`src/rtl/sqgendemo_pkg.sv`:
```
`default_nettype none
// ============================================================================
// Module      : sqgendemo_pkg
// Description : Shared constants for the square-wave note generator: counter
//               width, note half-periods, and the volume amplitude table.
// Revision    : 1.0 - initial release
// ============================================================================
package sqgendemo_pkg;

    localparam int c_cnt_w  = 16;
    localparam int c_clk_hz = 25_000_000;

    // Half-period divisors are twice the tone frequency.
    localparam int c_div_a4  = 880;
    localparam int c_div_cs5 = 1108;
    localparam int c_div_e5  = 1318;

    localparam int c_hp_a4  = c_clk_hz / c_div_a4;   // 28409
    localparam int c_hp_cs5 = c_clk_hz / c_div_cs5;  // 22563
    localparam int c_hp_e5  = c_clk_hz / c_div_e5;   // 18968

    typedef enum logic [1:0] {
        NOTE_SILENT = 2'd0,
        NOTE_A4     = 2'd1,
        NOTE_CS5    = 2'd2,
        NOTE_E5     = 2'd3
    } note_e;

    // Indexed directly by volsel.
    localparam logic [3:0][7:0] c_amp_table = {8'd255, 8'd127, 8'd63, 8'd31};

    // 0 when no bit is set, otherwise the position of the highest set bit plus one.
    function automatic logic [2:0] octave_shift(input logic [5:0] oct);
        logic [2:0] shift;
        shift = 3'd0;
        for (int i = 0; i < 6; i++) begin
            if (oct[i]) shift = 3'(i + 1);
        end
        return shift;
    endfunction

endpackage
`default_nettype wire

```
`src/rtl/sq_tone_gen.sv`:
```
`default_nettype none
// ============================================================================
// Module      : sq_tone_gen
// Description : Half-period counter that toggles a phase bit, with restart.
// Revision    : 1.0 - initial release
// ============================================================================
module sq_tone_gen
    import sqgendemo_pkg::*;
(
    input  logic               clk,
    input  logic               rst,
    input  logic               i_enable,
    input  logic               i_restart,
    input  logic [c_cnt_w-1:0] i_half_period,
    output logic               o_phase
);

    logic [c_cnt_w-1:0] r_count;
    logic               r_phase;
    logic               w_last;

    assign w_last  = (r_count == (i_half_period - c_cnt_w'(1)));
    assign o_phase = r_phase;

    // Silence dominates restart; a restart always begins on the high half.
    always_ff @(posedge clk) begin
        if (rst || !i_enable) begin
            r_count <= '0;
            r_phase <= 1'b0;
        end else if (i_restart) begin
            r_count <= '0;
            r_phase <= 1'b1;
        end else if (w_last) begin
            r_count <= '0;
            r_phase <= ~r_phase;
        end else begin
            r_count <= r_count + c_cnt_w'(1);
        end
    end

endmodule
`default_nettype wire

```
`src/rtl/sqgendemo_core.sv`:
```
`default_nettype none
// ============================================================================
// Module      : sqgendemo_core
// Description : Three-note square-wave generator with octave shift and volume.
// Revision    : 1.0 - initial release
// ============================================================================
module sqgendemo_core
    import sqgendemo_pkg::*;
#(
    parameter int CLK_HZ = c_clk_hz,
    parameter int HP_A4  = CLK_HZ / c_div_a4,
    parameter int HP_CS5 = CLK_HZ / c_div_cs5,
    parameter int HP_E5  = CLK_HZ / c_div_e5
) (
    input  logic       clk,
    input  logic       butt_1,
    input  logic       butt_2,
    input  logic       butt_3,
    input  logic       butt_4,
    input  logic [5:0] oct,
    input  logic [1:0] volsel,
    output logic [7:0] audio_out
);

    localparam logic [c_cnt_w-1:0] c_hp_a4_v  = c_cnt_w'(HP_A4);
    localparam logic [c_cnt_w-1:0] c_hp_cs5_v = c_cnt_w'(HP_CS5);
    localparam logic [c_cnt_w-1:0] c_hp_e5_v  = c_cnt_w'(HP_E5);

    note_e              w_note;
    logic [2:0]         w_shift;
    logic [c_cnt_w-1:0] w_base;
    logic [c_cnt_w-1:0] w_shifted;
    logic [c_cnt_w-1:0] w_half;
    logic               w_enable;
    logic               w_restart;
    logic               w_phase;

    note_e              r_note;
    logic [2:0]         r_shift;
    logic [7:0]         r_audio;

    always_comb begin
        w_note = NOTE_SILENT;
        if (butt_1)      w_note = NOTE_A4;
        else if (butt_2) w_note = NOTE_CS5;
        else if (butt_3) w_note = NOTE_E5;
    end

    always_comb begin
        w_base = '0;
        case (w_note)
            NOTE_A4:  w_base = c_hp_a4_v;
            NOTE_CS5: w_base = c_hp_cs5_v;
            NOTE_E5:  w_base = c_hp_e5_v;
            default:  w_base = '0;
        endcase
    end

    assign w_shift   = octave_shift(oct);
    assign w_shifted = w_base >> w_shift;
    assign w_half    = (w_shifted == '0) ? c_cnt_w'(1) : w_shifted;
    assign w_enable  = (w_note != NOTE_SILENT);
    // Reset parks r_note at silent so a held button restarts the tone afterwards.
    assign w_restart = (w_note != r_note) || (w_shift != r_shift);

    sq_tone_gen u_tone (
        .clk           (clk),
        .rst           (butt_4),
        .i_enable      (w_enable),
        .i_restart     (w_restart),
        .i_half_period (w_half),
        .o_phase       (w_phase)
    );

    always_ff @(posedge clk) begin
        if (butt_4) begin
            r_note  <= NOTE_SILENT;
            r_shift <= 3'd0;
            r_audio <= 8'd0;
        end else begin
            r_note  <= w_note;
            r_shift <= w_shift;
            r_audio <= w_phase ? c_amp_table[volsel] : 8'd0;
        end
    end

    assign audio_out = r_audio;

endmodule
`default_nettype wire

```
`config.mk`:
```
export PLATFORM = ihp-sg13g2
export DESIGN_NAME = sqgendemo_core
export DESIGN_NICKNAME = d
export VERILOG_FILES = /design/src/rtl/sqgendemo_pkg.sv /design/src/rtl/sq_tone_gen.sv /design/src/rtl/sqgendemo_core.sv
export SDC_FILE = /design/constraint.sdc
export NUM_CORES = 1
export LEC_CHECK = 0
export BUFFER_PORTS_ARGS = -buffer_cell sg13g2_buf_2
export CORE_MARGIN = 30
export CORE_UTILIZATION = 50
export DETAILED_ROUTE_END_ITERATION = 16
export PLACE_DENSITY_LB_ADDON = 0.05
export SETUP_SLACK_MARGIN = 0.4
export SLEW_MARGIN = 20
export SYNTH_ARGS = -nofsm -noshare
export SYNTH_HDL_FRONTEND = slang
export SYNTH_SLANG_ARGS = --single-unit
```
`constraint.sdc`:
```
create_clock -name clk -period 1.8 [get_ports clk]
set_input_delay 0.09 -clock clk [delete_from_list [all_inputs] [get_ports clk]]
set_output_delay 0.09 -clock clk [all_outputs]
set_load 0.02 [all_outputs]
```
==> results of run 1 <==
metal layers:
| layer | vias up | global-route usage |
|---|---|---|
| Metal1 | 1218 | - |
| Metal4 | 0 | 0.00102 |
| Metal3 | 84 | 0.0836 |
| Metal5 | - | 0 |
| Metal2 | 986 | 0.144 |
worst max path at each step:
stage,start,endpoint,slack [ps],cells after the start
3_5_place_dp,oct[1],u_tone.r_count[14]$_SDFF_PP0_,-100,14
4_1_cts,u_tone.r_count[2]$_SDFF_PP0_,u_tone.r_count[15]$_SDFF_PP0_,130,10
6_report,oct[2],u_tone.o_phase$_SDFFE_PP0P_,110,16
3_3_place_gp,oct[2],u_tone.o_phase$_SDFFE_PP0P_,-50,14
2_1_floorplan,oct[1],u_tone.r_count[0]$_SDFF_PP0_,30,13
5_1_grt,oct[1],u_tone.r_count[15]$_SDFF_PP0_,-1,17
cells by family (layout without fill, tap and decap cells):
family / count (synthesis) / count (layout)
compound gates: 58 / 58
other cells: 1 / 26
buf+inv: 30 / 129
flops: 26 / 26
mux: 4 / 4
simple gates: 137 / 137
xor+xnor: 29 / 29
stage by stage:
| step | instance area (um2) | util | setup TNS [ps] | hold WS (ps) | instances |
|---|---|---|---|---|---|
| floorplan | 4150 | - | 0 | 143 | 310 |
| global placement | 4720 | 0.612 | -484 | 252 | 389 |
| detailed placement | 4720 | 0.612 | -1410 | 253 | 389 |
| CTS | 5060 | 0.655 | 0 | 41.1 | 405 |
| global route | 5180 | 0.671 | -1.26 | 39.0 | 409 |
| finish | 5180 | 0.671 | 0 | 48.2 | 409 |
layout make-up:
type | instances | area [um2]
tie | 26 | 189
inverter | 11 | 59.9
timing repair buffer | 111 | 1120
clock buffer | 5 | 72.6
sequential | 26 | 1280
multi-input combinational | 228 | 2450
fill | 419 | 2540
clock inverter | 2 | 10.9
sequential cells by signal, summed over array words and instances, names as in the netlist:
signal          flops
u_tone.r_count     16
audio_out           4
r_shift             3
r_note              2
u_tone.o_phase      1
report_power, final:
part           switching, W  internal [W]
registers        0.00000413      0.000791
clock network      0.000120      0.000106
logic              0.000139      0.000132
total              0.000263       0.00103
cells in the mapped netlist (all sizes together):
cell / instances / area, um2
nor2: 44 / 363
and3: 5 / 63.5
or3: 2 / 25.4
dfrbpq: 26 / 1270
xor2: 12 / 174
mux2: 4 / 72.6
or2: 9 / 81.6
nand4: 1 / 10.9
o21ai: 21 / 191
nor2b: 14 / 131
nand2b: 9 / 81.6
a221oi: 12 / 174
nor3: 10 / 98.0
nand3: 8 / 72.6
nand3b: 3 / 38.1
a22oi: 6 / 65.1
nor4: 5 / 65.3
nand2: 18 / 131
a21o: 5 / 63.5
and2: 5 / 45.4
buf: 19 / 250
and4: 2 / 29.0
a21oi: 14 / 127
inv: 11 / 59.9
tiehi: 1 / 7.26
or4: 2 / 29.0
xnor2: 17 / 247
repair_timing:
| item | in CTS | in global routing |
|---|---|---|
| resized for setup | 23 | 16 |
| setup buffers | 9 | 4 |
| pin swaps | 26 | 24 |
| endpoints found under the setup margin | 17 | 17 |
| hold endpoints to repair | 0 | 0 |
worst register-to-register path, stage delays in order (launching register included):
cell and delay, ps:
dfrbpq_2 220, and4_2 200, and3_1 170, and3_1 160, nand2_1 90, nor2_1 110, nand3_1 150, nor2_2 130
nand3_1 110, xor2_1 130, nor2_2 50
==> results by group, run 1 <==
Critical path
  • Reg2reg path depth: 10
  • FF-to-FF End: u_tone.r_count[15]$_SDFF_PP0_
  • Reg2reg start: u_tone.r_count[2]$_SDFF_PP0_
  • Worst Setup End Kind: flip-flop
  • Req. time, crit path: 1860 ps
  • Worst Path Class, Setup: primary input to flip-flop
  • Crit path buf inv count: 6
  • WP data arrival: between 1500 and 2000 ps
  • Reg2Reg Setup Slack: roughly 170 ps
  • Slowest cell delay on critical path: 150 ps
  • Most common cell on crit path: a21o_1
  • Critical Path Fanout Max: 5
  • CP Launch Type: primary input
  • CP cell instances: buf_8 -> buf_8 -> or2_1 -> a21o_1 -> buf_2 -> a21o_1 -> a22oi_1 -> buf_1 -> xnor2_1 -> a22oi_1 -> a21o_1 -> nor4_2 -> buf_1 -> buf_2 -> xnor2_1 -> a221oi_1
  • Cell family with most CP delay: compound AO/OA/AOI/OAI gates
  • CP max stage cell: a22oi_1

Placement
  • Post-DP HPWL: roughly 6900 um
  • Gpl congestion: just over 0.5
  • Setup WS pre-CTS: -99.1 ps
  • PortBufs: 20

Detailed routing
  • Initial DRC count: roughly 120
  • Metal2 Routed Length: ~4600 um
  • Vias: around 2300
  • DR vias/cell: 5.59
  • Highest metal used: Metal4
  • DRC: 0
  • DR pass1 iterations: 4
  • Wirelength, routed: slightly below 9000 um
  • Routed WL per cell: about 22 um
  • Wire length on Metal4: around 580 um
  • Metal3 WL: 3660 um
  • Final ANT Viol Nets: 0

Clock tree
  • Number of buffers created by CTS: 5
  • CTS root buf: buf_4
  • Worst skew pair latency: approximately 200 ps
  • Register clock-pin slew on the reported worst setup and hold paths: approximately 50 ps
  • H-tree depth: 2
  • # clock sinks: 26
  • Cts hold-fix bufs: 0
  • Clock tree buffer depth: 2
  • CTS tree: built

Yosys
  • Sequential share of the synthesized area: 0.321
  • Largest family of logic cells by synthesized area: simple AND/OR/NAND/NOR gates
  • Syn Inst Count: ~290
  • Synth Warn #: 1
  • Synth cell types: 35
  • Compound-Gate Fraction of Synth Area: 0.156
  • Simple-gate share of the synthesized area: 0.319
  • Synth Register Bits: 26
  • Netlist Area Pre-Place: slightly below 4000 um2
  • Post-synthesis mux area share: 0.0183
  • XOR/XNOR share of the synthesized area: 0.106
  • Avg Inst Size Synth: between 10 and 15 um2

Global route
  • Grt ovf: 0
  • First-pass GRT wire length: about 14000 um
  • Largest net degree at the start of global routing: 9
  • Number of global-route vias before repair: between 2000 and 2500
  • Initial antenna violation count: 0
  • All-Layer GR Usage: 0.0554

Job
  • Max Cap Viol: 0

Timing
  • Min cycle time layout: approximately 1700 ps
  • Unrepaired setup endpoints after global routing: yes
  • Final setup fails: 0
  • Tcrit/Tclk final: 0.940
  • Final hold vios: 0
  • Max transition margin: 0.916
  • Final Skew: 4.27 ps
  • Max-fanout violation count: 0
  • Worst-margin pin slew: 212 ps
  • Maximum clock rate: around 590 MHz
  • Max Slew Vio Count: 0
  • Worst setup margin: roughly 110 ps

Worst hold path
  • WHS Path Cells: 2
  • Hold Path Sink: audio_out[7]$_SDFF_PP0_
  • Worst hold path startpoint: volsel[0]
  • HP Class: primary input to flip-flop

Pwr
  • Pwr dens: 250 nW/um2
  • Max VDD drop: 4200 uV
  • Tot Pwr: 0.00129 W
  • Static leakage: around 180 nW

Final layout
  • Synth-to-layout area growth: 30.4%
  • Final #Nets: between 400 and 500
  • Commonest non-fill, non-tap cell in the layout: buf_1
  • Most frequent cells in the layout: 61 x buf_1, 38 x buf_2, 26 x tiehi, 25 x dfrbpq_1
  • Inserted Diodes: 0
  • Share of layout cells above drive strength 1: 0.215

Floorplanning
  • # Taps: 0
  • Chip width: between 100 and 150 um
  • Core Area: slightly below 8000 um2
  • Number of top-level pins: 21
  • Initial Utilization: 0.514
  • Die H: 149 um
  • Die Area: between 20000 and 25000 um2
  • Site row count: 23

Run status
  • Status: completed
Note: power is estimated with default switching activity, not from simulation.
==> run 2, diff against run 1 <==
==> constraint.sdc (replaced) <==
create_clock -name clk -period 1.8 [get_ports clk]
set_input_delay 0.18 -clock clk [delete_from_list [all_inputs] [get_ports clk]]
set_output_delay 0.18 -clock clk [all_outputs]
set_load 0.02 [all_outputs]
==> run 2 against run 1 <==
Against the previous run: combinational power about the same; first-iteration DRC count grew 39%; total power grew 0.39%; sequential cell count unchanged; non-clock buffer count is 7 higher; sequential share of layout area decreased by 0.25 points; critical path type unchanged; largest cell class unchanged; highest routed layer is now Metal5.
==> results by group, run 2 (synthesized netlist as in run 1, its figures left out) <==
Detailed routing
  • Metal2 Routed Length: 4670 um (+2.3%)
  • Vias: 2373 (+3.7%)
  • DR pass1 iterations: 4 (unchanged)
  • Initial DRC count: 161 (+39%)
  • Metal3 WL: 3860 um (+5.5%)
  • Wire length on Metal4: 364 um (-37%)
  • Wirelength, routed: 8900 um (+1.1%)
  • DRC: 0 (unchanged)
  • Routed WL per cell: 21.4 um (-0.55%)
  • Final ANT Viol Nets: 0 (unchanged)
  • DR vias/cell: 5.70 (+2.0%)

Pwr
  • Pwr dens: 248 nW/um2 (-0.48%)
  • Static leakage: 183 nW (-0.26%)
  • Max VDD drop: 1950 uV (-54%)
  • Tot Pwr: 0.00130 W (+0.39%)

Global route
  • First-pass GRT wire length: 13800 um (-2.8%)
  • GRT Metal3 Usage: 0.0831 (-0.000480)
  • GR Layer Usage Metal4: 0 (-0.00102)
  • Grt peak-use layer: Metal2
  • Number of global-route vias before repair: 2338 (-1.4%)
  • All-Layer GR Usage: 0.0535 (-0.00185)
  • Initial antenna violation count: 0 (unchanged)
  • Grt ovf: 0 (unchanged)
  • Largest net degree at the start of global routing: 9 (unchanged)
  • GRT Metal2 Usage: 0.137 (-0.00676)

Final layout
  • Fin cells: 416 (+1.7%)
  • Commonest non-fill, non-tap cell in the layout: buf_1
  • Synth-to-layout area growth: 31.5%
  • Final #Nets: 429 (+1.7%)
  • Inserted Diodes: 0 (unchanged)
  • Largest register FFs: 16 (unchanged)
  • Share of layout cells above drive strength 1: 0.197 (-0.0180)
  • Filler Cell Count: 413 (-1.4%)
  • Post-layout util: 0.676 (+0.00588)
  • Most frequent cells in the layout: 67 x buf_1, 40 x buf_2, 26 x dfrbpq_1, 26 x tiehi, 24 x nor2_1
  • Most flops, register: u_tone.r_count

Timing
  • Worst-margin pin slew: 199 ps (-12.7 ps)
  • Worst setup margin: 0.326 ps (-108 ps)
  • Unrepaired setup endpoints after global routing: yes
  • Max Slew Vio Count: 0 (unchanged)
  • Max-fanout violation count: 0 (unchanged)
  • Final setup fails: 0 (unchanged)
  • Maximum clock rate: 556 MHz (-6.0%)
  • Min cycle time layout: 1800 ps (+108 ps)
  • Max transition margin: 0.921 (+0.00508)
  • Tcrit/Tclk final: 1.00 (+0.0601)
  • Final hold vios: 0 (unchanged)
  • Setup TNS Final: 0 ps (unchanged)
  • Final Skew: 2.63 ps (-1.63 ps)

Floorplanning
  • Initial Utilization: 0.514 (unchanged)
  • Number of top-level pins: 21 (unchanged)
  • # Taps: 0 (unchanged)
  • Chip width: 149 um (unchanged)
  • Die Area: 22200 um2 (unchanged)
  • Core Area: 7720 um2 (unchanged)
  • Die H: 149 um (unchanged)
  • Site row count: 23 (unchanged)

Critical path
  • CP max stage cell: a221oi_1
  • Critical Path Fanout Max: 8 (+3)
  • Slowest cell delay on critical path: 170 ps (+20 ps)
  • Reg2reg path depth: 10 (unchanged)
  • Worst Setup SP: oct[4]
  • FF-to-FF End: u_tone.r_count[15]$_SDFF_PP0_
  • Worst Setup End Kind: flip-flop
  • Worst Path Class, Setup: primary input to flip-flop
  • Most common cell on crit path: buf_16
  • Reg2reg start: u_tone.r_count[3]$_SDFF_PP0_
  • CP cell instances: buf_16 -> buf_16 -> nor3_2 -> buf_1 -> nand2b_1 -> a221oi_1 -> nand3_1 -> buf_4 -> xnor2_1 -> nor3_1 -> a221oi_1 -> nor4_2 -> nand3b_1 -> buf_4 -> buf_16 -> nor2_2
  • Reg2Reg Setup Slack: 60 ps (-110 ps)
  • Crit path buf inv count: 6 (unchanged)
  • CP Launch Type: primary input
  • Req. time, crit path: 1880 ps (+20 ps)
  • WP data arrival: 1880 ps (+130 ps)
  • Cell family with most CP delay: simple AND/OR/NAND/NOR gates

Worst hold path
  • Worst hold path startpoint: volsel[0]
  • HP Class: primary input to flip-flop
  • Hold Path Sink: audio_out[7]$_SDFF_PP0_
  • WHS Path Cells: 2 (unchanged)

Clock tree
  • Number of buffers created by CTS: 5 (unchanged)
  • Register clock-pin slew on the reported worst setup and hold paths: 50 ps (about the same)
  • Clock tree buffer depth: 2 (unchanged)
  • # clock sinks: 26 (unchanged)
  • CTS tree: built
  • CTS root buf: buf_4
  • H-tree depth: 2 (unchanged)
  • Worst skew pair latency: 190 ps (about the same)

Run status
  • Status: completed

Placement
  • Placed insts: 401 (+3.1%)
  • Setup WS pre-CTS: -239 ps (-140 ps)
  • PortBufs: 20 (unchanged)
  • Post-DP HPWL: 7010 um (+2.1%)
  • Gpl congestion: 0.518 (+2.6%)

Job
  • Max Cap Viol: 0 (unchanged)
run 2: cell count changes in the layout (fill, tap and decap cells not counted), sizes merged:
cell  delta
buf      +7
run 2: final cells by class:
class,count,area [um2],share of cell area
Multi-Input combinational cell,228,2430,0.465
Sequential cell,26,1270,0.244
Timing Repair Buffer,118,1190,0.228
Tie cell,26,189,0.0361
Clock buffer,5,72.6,0.0139
Inverter,11,59.9,0.0115
Clock inverter,2,10.9,0.00208
run 2: stage by stage:
stage          instance area, um2  hold WS (ps)
6_report                     5220           136
5_1_grt                      5220           130
4_1_cts                      5050           131
3_5_place_dp                 4810           320
3_3_place_gp                 4810           318
2_1_floorplan                4150           233
run 2: layer usage:
layer   part of all wire  up-vias
Metal1                 -     1239
Metal2              0.52     1048
Metal3              0.43       84
Metal4             0.041        2
Metal5            0.0010        -
run 2: worst max-delay path by stage:
stage	end	slack, ps	cells past startpoint
2_1_floorplan	u_tone.r_count[0]$_SDFF_PP0_	-60	13
3_5_place_dp	u_tone.r_count[13]$_SDFF_PP0_	-240	13
4_1_cts	u_tone.r_count[10]$_SDFF_PP0_	10	14
3_3_place_gp	u_tone.o_phase$_SDFFE_PP0P_	-170	14
6_report	u_tone.r_count[10]$_SDFF_PP0_	0.3	16
5_1_grt	u_tone.r_count[13]$_SDFF_PP0_	-110	15
run 2: power breakdown:
| part | switching, W | internal [W] |
|---|---|---|
| Sequential | 0.00000445 | 0.000791 |
| Combinational | 0.000141 | 0.000132 |
| Clock | 0.000123 | 0.000106 |
| Total | 0.000269 | 0.00103 |
run 2: what timing repair did:
item	CTS	global route
endpoints found under the setup margin	17	17
endpoints found under the hold margin	0	0
pin swaps	21	19
setup buffers	3	5
resized for setup	16	16
hold buffers	0	0
==> run 3, diff against run 2 <==
--- a/config.mk
+++ b/config.mk
@@ -11,6 +11,7 @@
 export DETAILED_ROUTE_END_ITERATION = 16
 export PLACE_DENSITY_LB_ADDON = 0.05
 export SETUP_SLACK_MARGIN = 0.4
+export SKIP_CTS_REPAIR_TIMING = 1
 export SLEW_MARGIN = 20
 export SYNTH_ARGS = -nofsm -noshare
 export SYNTH_HDL_FRONTEND = slang
==> constraint.sdc (replaced) <==
create_clock -name clk -period 1.7 [get_ports clk]
set_input_delay 0.17 -clock clk [delete_from_list [all_inputs] [get_ports clk]]
set_output_delay 0.17 -clock clk [all_outputs]
set_load 0.02 [all_outputs]
==> run 3 against run 2 <==
Against the previous run: hold slack lost 11 ps; largest power group unchanged; largest cell class unchanged; combinational power grew 7.7%; clock power grew 7%; total power grew 6.6%; sequential power grew 5.8%; first-iteration DRC count grew 3.1%; register-to-register slack lost 20 ps; sequential share of layout area shrank 0.60 points; sequential cell count is the same; wire length shrank 0.98%; core utilization grew 1.7 points; count of clock-buffer cells in the layout is the same; the flow now finishes with violations (negative setup slack); critical endpoint is now u_tone.o_phase$_SDFFE_PP0P_.
==> results by group, run 3 (synthesized netlist as in run 1, its figures left out) <==
Placement
  • Gpl congestion: 0.520 (+0.35%)
  • Placed cell area: 4910 um2 (+2.1%)
  • Setup WS pre-CTS: -351 ps (-112 ps)
  • Post-DP HPWL: 6920 um (-1.2%)
  • PortBufs: 20 (unchanged)

Floorplanning
  • Number of top-level pins: 21 (unchanged)
  • Chip width: 149 um (unchanged)
  • # Taps: 0 (unchanged)
  • Core Area: 7720 um2 (unchanged)
  • Initial Utilization: 0.514 (unchanged)
  • Site row count: 23 (unchanged)
  • Die Area: 22200 um2 (unchanged)
  • Die H: 149 um (unchanged)

Detailed routing
  • DR pass1 iterations: 4 (unchanged)
  • Wirelength, routed: 8810 um (-0.98%)
  • DR vias/cell: 5.41 (-5.2%)
  • DRC: 0 (unchanged)
  • Initial DRC count: 166 (+3.1%)
  • Routed WL per cell: 20.5 um (-4.0%)
  • Final ANT Viol Nets: 0 (unchanged)
  • Vias: 2321 (-2.2%)

Final layout
  • Commonest non-fill, non-tap cell in the layout: buf_1
  • Design Area, Final: 5350 um2 (+2.5%)
  • Share of layout cells above drive strength 1: 0.189 (-0.00830)
  • Largest register FFs: 16 (unchanged)
  • Final #Nets: 442 (+3.0%)
  • Most flops, register: u_tone.r_count
  • Synth-to-layout area growth: 34.9%
  • Most frequent cells in the layout: 82 x buf_1, 35 x buf_2, 26 x dfrbpq_1, 26 x tiehi, 25 x nor2_1
  • Inserted Diodes: 0 (unchanged)

Global route
  • First-pass GRT wire length: 13800 um (-0.21%)
  • Number of global-route vias before repair: 2356 (+0.77%)
  • Largest net degree at the start of global routing: 9 (unchanged)
  • Grt ovf: 0 (unchanged)
  • All-Layer GR Usage: 0.0533 (-0.000225)
  • Initial antenna violation count: 0 (unchanged)

Clock tree
  • Clock tree buffer depth: 2 (unchanged)
  • Worst skew pair latency: 200 ps (about the same)
  • Number of buffers created by CTS: 5 (unchanged)
  • H-tree depth: 2 (unchanged)
  • CTS root buf: buf_4
  • # clock sinks: 26 (unchanged)
  • CTS tree: built
  • Register clock-pin slew on the reported worst setup and hold paths: 50 ps (about the same)

Run status
  • Status: finished, violations left
  • Failing checks: negative setup slack

Pwr
  • Static leakage: 177 nW (-3.5%)
  • Pwr dens: 258 nW/um2 (+3.9%)
  • Max VDD drop: 2740 uV (+40%)

Timing
  • Worst-margin pin slew: 230 ps (+30.6 ps)
  • Min cycle time layout: 1870 ps
  • Max transition margin: 0.908 (-0.0122)
  • Setup TNS Final: -2570 ps (-2570 ps)
  • Worst setup margin: -173 ps (-174 ps)
  • Maximum clock rate: ~530 MHz
  • Tcrit/Tclk final: 1.10
  • Max Slew Vio Count: 0 (unchanged)
  • Final Skew: 5.32 ps (+2.68 ps)
  • Max-fanout violation count: 0 (unchanged)
  • Final hold vios: 0 (unchanged)
  • Unrepaired setup endpoints after global routing: yes
  • Final setup fails: 17 (+17)

Worst hold path
  • WHS Path Cells: 2 (unchanged)
  • HP Class: primary input to flip-flop
  • Hold Path Sink: audio_out[7]$_SDFF_PP0_
  • Worst hold path startpoint: volsel[0]

Critical path
  • Reg2reg start: u_tone.r_count[0]$_SDFF_PP0_
  • FF-to-FF End: u_tone.r_count[15]$_SDFF_PP0_
  • Worst Setup End Kind: flip-flop
  • Worst Path Class, Setup: primary input to flip-flop
  • Critical Path Fanout Max: 5 (-3)
  • CP Launch Type: primary input
  • Req. time, crit path: 1760 ps (-120 ps)
  • WP data arrival: 1930 ps (+50 ps)
  • Reg2reg path depth: 10 (unchanged)
  • Reg2Reg Setup Slack: 40 ps (-20 ps)

Job
  • Max Cap Viol: 0 (unchanged)
run 3: cell types whose count changed in the layout (fill, tap and decap cells not counted), sizes merged:
cell | before | now
buf | 123 | 136
run 3: worst max path at each step:
stage,from,end,slack (ps),depth (start not counted)
floorplan,oct[1],u_tone.r_count[0]$_SDFF_PP0_,-150,13
global placement,oct[1],u_tone.r_count[14]$_SDFF_PP0_,-310,14
detailed placement,oct[1],u_tone.r_count[14]$_SDFF_PP0_,-350,15
CTS,oct[1],u_tone.r_count[14]$_SDFF_PP0_,-150,14
global route,oct[1],u_tone.r_count[12]$_SDFF_PP0_,-260,14
finish,oct[2],u_tone.o_phase$_SDFFE_PP0P_,-170,16
run 3: worst max-delay path: stages:
cell,delay [ps]
buf_2,80
nor2_2,70
a221oi_1,70
buf_2,100
buf_1,70
buf_2,100
buf_8,90
a221oi_1,200
xor2_1,170
nand3_1,100
or4_1,230
nor4_2,120
buf_1,100
buf_1,70
xnor2_1,60
a221oi_1,110
run 3: layer usage:
metal / wire length [um] / up-vias / GRT usage
Metal1: - / 1258 / -
Metal2: 4870 / 1014 / 0.139
Metal3: 3670 / 49 / 0.0806
Metal4: 277 / 0 / 0
Metal5: 0 / - / 0
run 3: where the power goes:
part / internal (W) / switching (W) / total [W]
Combinational: 0.000145 / 0.000149 / 0.000294
Clock: 0.000112 / 0.000134 / 0.000247
Sequential: 0.000837 / 0.00000458 / 0.000841
run 3: stage by stage:
stage / power [W] / hold slack (ps) / util / std cells
floorplan: 0.00101 / 223 / - / 310
global placement: 0.00111 / 317 / 0.636 / 408
detailed placement: 0.00111 / 318 / 0.636 / 408
CTS: 0.00136 / 117 / 0.647 / 415
global route: 0.00144 / 107 / 0.694 / 429
finish: 0.00138 / 125 / 0.694 / 429
run 3: cell type report:
cell class,count,area (um2)
clock buffer,5,72.6
clock inverter,2,10.9
fill,402,2370
inverter,11,61.7
multi-input combinational,228,2430
sequential,26,1270
tie,26,189
timing repair buffer,131,1310
